## config.mk

```make
export PLATFORM = asap7
export DESIGN_NAME = tx_buffer
export DESIGN_NICKNAME = d
export VERILOG_FILES = /design/src/rtl/tx_buffer.sv
export SDC_FILE = /design/constraint.sdc
export NUM_CORES = 1
export LEC_CHECK = 0
export ABC_AREA = 0
export BUFFER_PORTS_ARGS = -buffer_cell BUFx2_ASAP7_75t_R
export CAP_MARGIN = 15
export CORE_AREA = 1 1 16 16.2
export CORNER = BC
export DETAILED_ROUTE_END_ITERATION = 6
export DIE_AREA = 0 0 17 17.2
export PLACE_DENSITY = 0.71
export REMOVE_ABC_BUFFERS = 1
export SLEW_MARGIN = 20
export SYNTH_ARGS = -nofsm -noshare
export SYNTH_HDL_FRONTEND = slang
export SYNTH_SLANG_ARGS = --single-unit
```

## constraint.sdc

```tcl
# times in ps, capacitances in fF
create_clock -name clk -period 289 [get_ports clk]
set_clock_uncertainty 20 [all_clocks]
set_input_delay 28.9 -clock clk [delete_from_list [all_inputs] [get_ports clk]]
set_output_delay 28.9 -clock clk [all_outputs]
set_load 3 [all_outputs]
```

## src/rtl/tx_buffer.sv

```systemverilog
// Circular FIFO between the interface controller and uart_tx. Drains one byte
// per frame: 1-cycle tx_start, wait for tx_done_tick, then a guard gap.
module tx_buffer #(
   parameter int NB_DATA    = 8,
   parameter int ADDR_W     = 4,
   parameter int GAP_CYCLES = 16
) (
   input  logic               clk,
   input  logic               reset,
   input  logic               wr,
   input  logic [NB_DATA-1:0] w_data,
   input  logic               tx_done_tick,
   output logic               tx_start,
   output logic [NB_DATA-1:0] tx_data,
   output logic               full,
   output logic               empty,
   output logic [ADDR_W:0]    count,
   output logic               busy,
   output logic               overflow
);

   // state     | meaning
   // IDLE      | waiting for a buffered byte; pops it and raises tx_start
   // START     | tx_start high for this single cycle
   // WAIT_DONE | frame on the wire, tx_data held, waiting for tx_done_tick
   // GAP       | guard gap countdown before the next byte
   typedef enum logic [1:0] {IDLE, START, WAIT_DONE, GAP} state_t;

   localparam int DEPTH    = 2**ADDR_W;
   localparam int GAP_W    = (GAP_CYCLES > 1) ? $clog2(GAP_CYCLES) : 1;
   localparam int GAP_LOAD = (GAP_CYCLES > 0) ? GAP_CYCLES - 1 : 0;

   logic [NB_DATA-1:0] mem_q [DEPTH];

   state_t             state_q, state_d;
   logic [ADDR_W-1:0]  wr_ptr_q, wr_ptr_d;
   logic [ADDR_W-1:0]  rd_ptr_q, rd_ptr_d;
   logic [ADDR_W:0]    count_q, count_d;
   logic               full_q, full_d;
   logic               empty_q, empty_d;
   logic               overflow_q, overflow_d;
   logic               tx_start_q, tx_start_d;
   logic [NB_DATA-1:0] tx_data_q, tx_data_d;
   logic [GAP_W-1:0]   gap_q, gap_d;
   logic               pop;
   logic               push;

   always_comb begin
      state_d    = state_q;
      rd_ptr_d   = rd_ptr_q;
      tx_start_d = 1'b0;
      tx_data_d  = tx_data_q;
      gap_d      = gap_q;
      pop        = 1'b0;
      case (state_q)
         IDLE: begin
            if (!empty_q) begin
               pop        = 1'b1;
               tx_data_d  = mem_q[rd_ptr_q];
               rd_ptr_d   = rd_ptr_q + ADDR_W'(1);
               tx_start_d = 1'b1;
               state_d    = START;
            end
         end
         START: state_d = WAIT_DONE;
         WAIT_DONE: begin
            if (tx_done_tick) begin
               if (GAP_CYCLES == 0) begin
                  state_d = IDLE;
               end else begin
                  gap_d   = GAP_W'(GAP_LOAD);
                  state_d = GAP;
               end
            end
         end
         GAP: begin
            if (gap_q == '0) state_d = IDLE;
            else             gap_d   = gap_q - GAP_W'(1);
         end
         default: state_d = IDLE;
      endcase
   end

   // A pop in the same cycle frees a slot, so a push at full is still accepted.
   always_comb begin
      push       = wr && (!full_q || pop);
      overflow_d = overflow_q | (wr & ~push);
      wr_ptr_d   = push ? wr_ptr_q + ADDR_W'(1) : wr_ptr_q;
      count_d    = count_q;
      if (push && !pop)      count_d = count_q + (ADDR_W+1)'(1);
      else if (pop && !push) count_d = count_q - (ADDR_W+1)'(1);
      full_d     = (count_d == (ADDR_W+1)'(DEPTH));
      empty_d    = (count_d == '0);
   end

   always_ff @(posedge clk) begin
      if (push) mem_q[wr_ptr_q] <= w_data;
   end

   always_ff @(posedge clk) begin
      if (!reset) begin
         state_q    <= IDLE;
         wr_ptr_q   <= '0;
         rd_ptr_q   <= '0;
         count_q    <= '0;
         full_q     <= 1'b0;
         empty_q    <= 1'b1;
         overflow_q <= 1'b0;
         tx_start_q <= 1'b0;
         tx_data_q  <= '0;
         gap_q      <= '0;
      end else begin
         state_q    <= state_d;
         wr_ptr_q   <= wr_ptr_d;
         rd_ptr_q   <= rd_ptr_d;
         count_q    <= count_d;
         full_q     <= full_d;
         empty_q    <= empty_d;
         overflow_q <= overflow_d;
         tx_start_q <= tx_start_d;
         tx_data_q  <= tx_data_d;
         gap_q      <= gap_d;
      end
   end

   assign tx_start = tx_start_q;
   assign tx_data  = tx_data_q;
   assign full     = full_q;
   assign empty    = empty_q;
   assign count    = count_q;
   assign busy     = (state_q != IDLE);
   assign overflow = overflow_q;

endmodule
```

==> impl_metrics.tcl, run 1 <==
set metrics [dict create \
    grt_pass1_vias 6374 \
    drv_cap 0 \
    yosys_warnings 1 \
    synthTopCellsByArea "DFFHQNx1 42%, AO21x1 13%, NOR2x1 11%" \
    hp-class "primary input to flip-flop" \
    critical_path.max_fanout 19 \
    cellPowerDensity_mw_per_mm2 26490 \
    worstPathArrival_ps 284 \
    drc 0 \
    drive_gt1_share_pct 27.45 \
    vias 7050 \
    fmaxAchievable_mhz 4049 \
    cp_top_family "compound AO/OA/AOI/OAI gates" \
    synthMostInstantiatedCell "AO21x1" \
    grtUsageTotal_pct 8.697 \
    seq_area_um2 46.38 \
    grt_pass1_wl_um 3231 \
    first_iter_violations 192 \
    nFillCells 1143 \
    synth_commonest_cells "161 x AO21x1, 159 x DFFHQNx1, 132 x NOR2x1" \
    clock_latency_ps 64 \
    vdd_drop_max_uv 10360 \
    wl_um 2063 \
    initial_core_util_pct 48.47 \
    grt_max_degree 45 \
    syn_area_per_cell_um2 0.1303 \
    cts-root-buf "BUFx4" \
    cts_buffers 17 \
    hold_viol_final 0 \
    dieArea_um2 292.4 \
    clock_path_buffers 2 \
    finish.net_count 877 \
    dr.pass1.iters 3 \
    hpwl_um 1357 \
    cts_tree "done" \
    dp_cells 935 \
    r2r_cells 5 \
    dr.max_layer_used "M5" \
    mappedNetlistArea_um2 109.6 \
    period_needed_ps 247.0 \
    start_kind "flip-flop" \
    multi_input_area_um2 53.33 \
    yosys.area_share.adder_pct 0 \
    place_area_um2 110.2 \
    wl_per_cell_um 2.084 \
    cpPeakStageDelay_ps 65 \
    ys_seq_elements 159 \
    synth_comb_area_leader "compound AO/OA/AOI/OAI gates" \
    rows 56 \
    min_path_cells 4 \
    design.core.area_um2 226.2 \
    worstSetupPathType "flip-flop to flip-flop" \
    crit_cells 5 \
    crit_required_ps 326 \
    htreeDepth 4 \
    ant_nets 0 \
    ys_seq_area_share_pct 42.30 \
    p_leak_nw 75.70 \
    wl_m3_um 1017 \
    grt-ovfl-total 0 \
    m4_length_um 157 \
    r2r_setup_slack_ps 42 \
    setup_violations 0 \
    synth_top_area_share_pct 42.30 \
    critPathBufInv 1 \
    period_share_pct 85.46 \
    cp-end-kind "flip-flop" \
    rsz0062_at_grt "no" \
    ys.flop_type "DFFHQNx1" \
    yosys.area_share.simple_pct 22.89 \
    stdcell_area_um2 118.2 \
    cts_sinks 159 \
    fin_tns_setup_ps 0 \
    fp.dieW_um 17 \
    cts_setup_buffers 0 \
    maxSlewViolCount 0 \
    syn_inst 841 \
    port_buffers 29 \
    io_pins 30 \
    crit_path_cell_trace "INVx1 > OA211x2 > OR3x1 > AO22x1 > OA21x2" \
    num_antenna_cells 0 \
    outcome "finished clean" \
    synth_xor_area_share_pct 1.171 \
    fp.dieH_um 17.20 \
    cts-resized-gates 0 \
    ys_types 36 \
    area_growth_pct 7.875 \
    routed_via_density 7.121 \
    relSlewSlack_pct 65.28 \
    cts_hold_buf 23 \
    crit_path_top_delay_cell "DFFHQNx1" \
    clk_pin_slew_ps 12 \
    layout.cells.non_filler 990 \
    yosys.area.top_type "DFFHQNx1" \
    place_congestion 0.5790 \
    synth-compound-area-share_pct 24.59 \
    synth-async-reset-ratio_pct 0 \
    wl_m2_um 861 \
    worst_pin_slew_ps 111.1 \
]
## tightest hold or removal path, stage by stage
cell and delay [ps]:
BUFx2 10, BUFx2 12, BUFx2 24, AO21x1 21
## final timing paths
| kind | to | start |
|---|---|---|
| worst max register to register | tx_data[5] | rd_ptr_q[1] |
| worst min register to register | overflow | overflow |
| worst max-delay path | tx_data[5] | rd_ptr_q[1] |
| worst min-delay path | mem_q[8][2] | w_data[2] |
## cells in the final DEF, fill, tap and decap left out, types with 2 or more instances in the layout
| cell | n |
|---|---|
| INVx3 | 2 |
| AOI21x1 | 5 |
| AND4x2 | 2 |
| OA21x2 | 26 |
| BUFx2 | 55 |
| AND5x1 | 2 |
| OR4x1 | 5 |
| BUFx3 | 21 |
| OAI21x1 | 3 |
| AO21x1 | 161 |
| NOR2x1 | 132 |
| BUFx10 | 16 |
| NAND2x1 | 38 |
| BUFx12 | 2 |
| BUFx4f | 3 |
| BUFx24 | 4 |
| OA211x2 | 36 |
| AO21x2 | 3 |
| AND2x2 | 49 |
| AND4x1 | 6 |
| AND3x1 | 15 |
| OR3x1 | 21 |
| BUFx6f | 3 |
| INVx1 | 64 |
| AO22x1 | 8 |
| AO31x2 | 2 |
| AOI221x1 | 16 |
| DFFHQNx1 | 158 |
| XNOR2x2 | 8 |
## where the power goes
| group | internal, mW | leakage (nW) | switching [mW] |
|---|---|---|---|
| combinational | 0.508 | 47.4 | 0.434 |
| sequential | 1.12 | 22.3 | 0.140 |
| clock | 0.601 | 6.06 | 0.327 |
## logic make-up (layout without fill, tap and decap cells)
logic type / Yosys count / after routing
buffers and inverters: 135 / 172
xor gates and xnor gates: 8 / 8
and+or+nand+nor: 279 / 279
DFF: 159 / 159
AOI/OAI and AO/OA: 260 / 260
## cell type report
cell class | instances | share of cell area, %
Tap cell | 112 | 2.762
Timing Repair Buffer | 76 | 5.129
Multi-Input combinational cell | 547 | 45.10
Clock inverter | 3 | 0.2096
Sequential cell | 159 | 39.22
Clock buffer | 29 | 5.203
Inverter | 64 | 2.367
## per-layer routing
layer  global-route usage [%]  vias up
M4                      2.013       25
M5                      1.952        0
M2                      21.16     3870
M6                          0        0
M3                      17.34      295
M7                          0        -
M1                          -     2860
## registers in the layout (all words and copies together) (netlist names)
register  flops
gap_q         4
count         5
state_q       2
overflow      1
wr_ptr_q      4
full          1
empty         1
mem_q       128
tx_data       8
rd_ptr_q      4
tx_start      1
## through the flow
stage / total power, mW / worst slack [ps] / hold WS (ps) / utilization [%]
3_3_place_gp: 2.218 / 48.69 / 25.65 / 48.71
2_1_floorplan: 2.056 / -211.5 / 3.486 / -
4_1_cts: 3.143 / 44.09 / 1.249 / 52.28
3_5_place_dp: 2.221 / 46.35 / 25.90 / 48.71
6_report: 3.132 / 42.02 / 1.593 / 52.28
5_1_grt: 3.218 / 34.10 / 0.1909 / 52.28
(Power assumes the default switching activity.)
==> run 2: changes to the inputs <==
CELL_PAD_IN_SITES_DETAIL_PLACEMENT = 1   (was unset)
CELL_PAD_IN_SITES_GLOBAL_PLACEMENT = 1   (was unset)
PLACE_DENSITY = 0.83   (was 0.71)
==> run 2 against run 1 <==
Effect of this change:
- sequential power is essentially flat
- highest routed layer unchanged
- worst hold slack improved by 0.29 ps
- count of clock-buffer cells in the layout fell by 6
- largest power group unchanged
- core utilization is 0.35 points lower
- final area down 0.67%
- critical endpoint is now tx_data[6]
==> impl_metrics.tcl, run 2 (synthesis results as in run 1) <==
set metrics [dict create \
    period_needed_ps 241.5 \
    layout_commonest_cell "AO21x1" \
    grtUsageTotal_pct 9.822 \
    wl_um 2304 \
    critPathBufInv 2 \
    cp-end-kind "flip-flop" \
    vias 7243 \
    cts_setup_buffers 0 \
    drv_cap 0 \
    largest_reg_flops 128 \
    maxSlewViolCount 0 \
    grt_max_degree 50 \
    hpwl_um 1505 \
    fp.dieH_um 17.20 \
    multi_input_area_um2 53.33 \
    largest-register "mem_q" \
    clk_pin_slew_ps 13 \
    rows 56 \
    fp.dieW_um 17 \
    cts_buffers 17 \
    first_iter_violations 184 \
    post-route-util_pct 51.93 \
    worstSetupPathType "flip-flop to flip-flop" \
    p_int_mw 2.090 \
    setup_violations 0 \
    p_leak_nw 74.59 \
    critical_path.max_fanout 24 \
    cellPowerDensity_mw_per_mm2 25870 \
    clock_path_buffers 2 \
    cts_sinks 159 \
    clkPwrFrac_pct 26.5 \
    worst_pin_slew_ps 113.9 \
    outcome "finished clean" \
    crit_required_ps 329 \
    nFillCells 1498 \
    clock_latency_ps 64 \
    dr.pass1.iters 3 \
    drive_gt1_share_pct 27.37 \
    cpPeakStageDelay_ps 55 \
    switching_power_mw 0.9483 \
    crit_path_cell_trace "INVx1 > BUFx6f > AO21x1 > AOI221x1 > AO22x1 > OA21x2" \
    design.core.area_um2 226.2 \
    grt_pass1_vias 6864 \
    grt-ovfl-total 0 \
    worstPathArrival_ps 281 \
    cts-root-buf "BUFx4" \
    total_power_mw 3.038 \
    place_congestion 0.5704 \
    htreeDepth 4 \
    hp-class "primary input to flip-flop" \
    num_antenna_cells 0 \
    io_pins 30 \
    fmaxAchievable_mhz 4141 \
    grt_pass1_wl_um 3626 \
    initial_core_util_pct 48.47 \
    drc 0 \
    vdd_drop_max_uv 9831 \
    area_growth_pct 7.156 \
    period_share_pct 83.55 \
    rsz0062_at_grt "no" \
    port_buffers 29 \
    cp_top_family "compound AO/OA/AOI/OAI gates" \
    dieArea_um2 292.4 \
    crit_path_top_delay_cell "DFFHQNx2" \
    swShare_pct 31.21 \
    start_kind "flip-flop" \
    hold_viol_final 0 \
    final_cell_mix "161 x AO21x1, 158 x DFFHQNx1, 132 x NOR2x1" \
    wl_per_cell_um 2.330 \
    seq_area_um2 46.38 \
    finish.net_count 876 \
    p_seq_share_pct 41.6 \
    relSlewSlack_pct 64.40 \
    routed_via_density 7.324 \
    cts_tree "done" \
    combinationalPowerShare_pct 31.9 \
    ant_nets 0 \
]
[run 2: metrics by stage]
stage          cell area [um^2]  hold slack (ps)  instances  setup WS, ps  setup TNS, ps
2_1_floorplan             102.5            3.486        770        -211.5          -2139
3_3_place_gp              110.2            27.41        934         53.35              0
3_5_place_dp              110.2            27.52        934         53.62              0
4_1_cts                   117.5            1.128        989         54.79              0
5_1_grt                   117.5            1.429        989         42.88              0
6_report                  117.5            1.882        989         47.53              0
[run 2: metal layers]
layer	track usage (%)	up-vias	routed length, um
M1	-	2858	-
M2	23.80	4043	949
M3	19.85	314	1137
M4	2.257	28	183
M5	1.924	0	33
M6	0	0	0
M7	0	-	0
[run 2: power groups by stage]
| stage | logic [mW] | registers [mW] | clock network [mW] |
|---|---|---|---|
| finish | 0.970 | 1.26 | 0.805 |
| global route | 1.01 | 1.27 | 0.832 |
| CTS | 0.971 | 1.26 | 0.809 |
| detailed placement | 0.958 | 1.29 | 0 |
| global placement | 0.952 | 1.29 | 0 |
| floorplan | 0.737 | 1.32 | 0 |
[run 2: final timing paths]
path / startpoint / end / slack [ps] / cells after the start
max: rd_ptr_q[0] / tx_data[6] / 48 / 6
min: reset / count[0] / 2 / 3
max reg2reg: rd_ptr_q[0] / tx_data[6] / 48 / 6
min reg2reg: overflow / overflow / 27 / 2
[run 2: worst register-to-register path: cells and delay by family, from the launching register on]
family                 cells  stage delay [ps]
AOI/OAI and AO/OA          4               96
buffers and inverters      2               68
DFF                        1               55
[run 2: final cells by class]
| class | instances | area share (%) |
|---|---|---|
| timing repair buffer | 75 | 5.189 |
| clock inverter | 9 | 0.8937 |
| inverter | 64 | 2.383 |
| sequential | 159 | 39.49 |
| clock buffer | 23 | 3.860 |
| multi-input combinational | 547 | 45.41 |
| tap | 112 | 2.781 |
[run 2: what timing repair did]
action                                  4_1_cts  5_1_grt
hold endpoints to repair                    148        0
endpoints found under the setup margin        0        0
hold buffers                                 23        0
resized for setup                             0        0
==> run 3: changes to the inputs <==
ABC_AREA = 1   (was 0)
CORE_AREA = 1 1 17 17.2   (was 1 1 16 16.2)
DIE_AREA = 0 0 18 18.2   (was 0 0 17 17.2)
PLACE_DENSITY = 0.8   (was 0.83)
clock period = 200 ps   (was 289 ps; I/O delays follow)
==> run 3 against run 2 <==
Effect of this change:
- the flow now finishes with violations (negative setup slack)
- global-route usage rose by 0.37 points
- worst hold slack better by 1.3 ps
- first-iteration DRC count is 21% higher
- power is 65% higher
- non-clock buffer count up 116
- critical path depth up 1
- cell count is 18% higher
- sequential share of layout area decreased by 5.9 points
- routed wire length grew 27%
- via count increased by 18%
- sequential power up 36%
- register-to-register slack lost 58 ps
- critical endpoint is now mem_q[2][3]
- largest cell class unchanged
- largest power group is now combinational cells
- highest routed layer unchanged
==> impl_metrics.tcl, run 3 <==
set metrics [dict create \
    outcome "complete, but fails checks" \
    violations "negative setup slack" \
    mappedNetlistArea_um2 112.5 \
    p_leak_nw 98.16 \
    ys_seq_area_share_pct 41.20 \
    cts-root-buf "BUFx4" \
    syn_area_per_cell_um2 0.1274 \
    synth_commonest_cells "194 x AO21x1, 159 x DFFHQNx1, 103 x OAI21x1" \
    clkPwrFrac_pct 27.0 \
    r2r_cells 7 \
    vias 8519 \
    layout.cells.non_filler 1167 \
    swShare_pct 31.53 \
    start_kind "flip-flop" \
    wl_m3_um 1529 \
    routed_via_density 7.300 \
    worstSetupPathType "flip-flop to flip-flop" \
    finish.net_count 1048 \
    setup_violations 119 \
    m4_length_um 265 \
    ant_nets 0 \
    cts_tree "done" \
    largest-register "mem_q" \
    critical_path.max_fanout 7 \
    vdd_drop_max_uv 16240 \
    wl_um 2926 \
    ys.flop_type "DFFHQNx1" \
    drive_gt1_share_pct 34.32 \
    multi_input_area_um2 59.28 \
    worst_pin_slew_ps 110.4 \
    final_cell_mix "194 x AO21x1, 159 x DFFHQNx1, 103 x OAI21x1" \
    seq_area_um2 46.36 \
    switching_power_mw 1.579 \
    hpwl_um 1856 \
    fp.dieH_um 18.20 \
    maxSlewViolCount 0 \
    grt_pass1_vias 8008 \
    yosys.area.top_type "DFFHQNx1" \
    largest_reg_flops 128 \
    cts_buffers 17 \
    synthMostInstantiatedCell "AO21x1" \
    ys_types 24 \
    cp-end-kind "flip-flop" \
    cellPowerDensity_mw_per_mm2 36300 \
    period_needed_ps 210.4 \
    r2r_setup_slack_ps -10 \
    crit_required_ps 239 \
    drc 0 \
    port_buffers 29 \
    io_pins 30 \
    syn_inst 883 \
    clock_path_buffers 2 \
    synthTopCellsByArea "DFFHQNx1 41%, AO21x1 15%, OAI21x1 11%" \
    dp_cells 1062 \
    grt-ovfl-total 0 \
    htreeDepth 4 \
    hold_viol_final 0 \
    setup_ws_ps -10.40 \
    period_share_pct 105.2 \
    ys_seq_elements 159 \
    layout_commonest_cell "AO21x1" \
    first_iter_violations 222 \
    cp-endpoint "mem_q[2][3]" \
    dr.max_layer_used "M5" \
    p_int_mw 3.429 \
    wl_per_cell_um 2.507 \
    combinationalPowerShare_pct 38.8 \
    drv_cap 0 \
    grt_pass1_wl_um 4198 \
    rsz0062_at_grt "yes" \
    p_seq_share_pct 34.2 \
    wl_m2_um 1102 \
    worstPathArrival_ps 250 \
    initial_core_util_pct 44.34 \
    synth-async-reset-ratio_pct 0 \
    yosys_warnings 1 \
    fmaxAchievable_mhz 4753 \
    cts_sinks 159 \
    whs_ps 3.201 \
    rr_endpoint "mem_q[2][3]" \
    total_power_mw 5.008 \
    dr.pass1.iters 4 \
    rows 59 \
    grtUsageTotal_pct 10.19 \
    area_growth_pct 22.58 \
    num_antenna_cells 0 \
    synth_top_area_share_pct 41.20 \
    hp-class "primary input to flip-flop" \
    grt_max_degree 28 \
    clock_latency_ps 64 \
    fp.dieW_um 18 \
    clk_pin_slew_ps 14 \
    min_from "w_data[3]" \
    place_congestion 0.5772 \
    cp-startpoint "state_q[1]" \
    dieArea_um2 327.6 \
    nFillCells 1751 \
    design.core.area_um2 253.8 \
    relSlewSlack_pct 65.50 \
    reg2reg_from "state_q[1]" \
]
run 3: cell count changes after synthesis, moves of 32 or more:
cell and change:
OA211x2 -35, AND2x2 -32, AO21x1 +33, OA21x2 +51, OAI21x1 +100, NOR2x1 -97, NAND2x1 +38
run 3: worst min-delay path by stage:
| stage | to | slack [ps] | depth (start not counted) |
|---|---|---|---|
| after floorplan | empty | -4 | 1 |
| after global placement | mem_q[7][1] | 20 | 2 |
| after detailed placement | mem_q[7][1] | 20 | 2 |
| after CTS | mem_q[7][3] | 0.5 | 6 |
| after global routing | mem_q[7][3] | 3 | 6 |
| final | mem_q[3][3] | 3 | 6 |
run 3: layout make-up:
cell class	count	share of cell area (%)
sequential	159	33.61
clock inverter	4	0.2114
multi-input combinational	587	42.98
clock buffer	28	4.397
timing repair buffer	191	13.72
tap	118	2.494
inverter	80	2.590
run 3: power groups by stage:
| stage | registers, mW | logic (mW) | clock network, mW |
|---|---|---|---|
| 2_1_floorplan | 1.80 | 1.27 | 0 |
| 3_3_place_gp | 1.74 | 1.73 | 0 |
| 3_5_place_dp | 1.75 | 1.74 | 0 |
| 4_1_cts | 1.71 | 1.80 | 1.35 |
| 5_1_grt | 1.72 | 2.01 | 1.39 |
| 6_report | 1.71 | 1.94 | 1.35 |
run 3: cell families after synthesis:
family,Yosys count,share of synthesized area [%]
buffers and inverters,143,7.722
DFF,159,41.20
AOI/OAI and AO/OA,394,34.87
and+or+nand+nor,184,15.78
xor gates and xnor gates,3,0.4276
run 3: through the flow:
stage	util, %	setup slack [ps]	area (um^2)	TNS [ps]
floorplan	-	-258.3	107.3	-6171
global placement	48.38	-4.979	122.8	-231.3
detailed placement	48.38	-8.752	122.8	-491.2
CTS	52.66	-6.501	133.6	-319.0
global route	54.36	-16.78	137.9	-1326
finish	54.36	-10.40	137.9	-564.3
run 3: repair_timing:
action | CTS | global route
endpoints found under the setup margin | 114 | 142
pin swaps | 11 | 31
gates cloned | 2 | 10
resized for setup | 16 | 53
hold buffers | 45 | 0
setup buffers | 5 | 12
endpoints found under the hold margin | 104 | 0
run 3: per-layer routing:
metal	vias to the layer above	global-route usage, %
M1	3268	-
M2	4806	23.08
M3	423	22.07
M4	22	2.535
M5	0	1.525
M6	0	0
M7	-	0
run 3: worst max-delay path: stages, from the launching register on:
cell and delay [ps]:
DFFHQNx1 41, AND3x4 23, OA21x2 25, BUFx3 18, AND3x2 29, BUFx3 18, AO21x1 17, OAI21x1 11
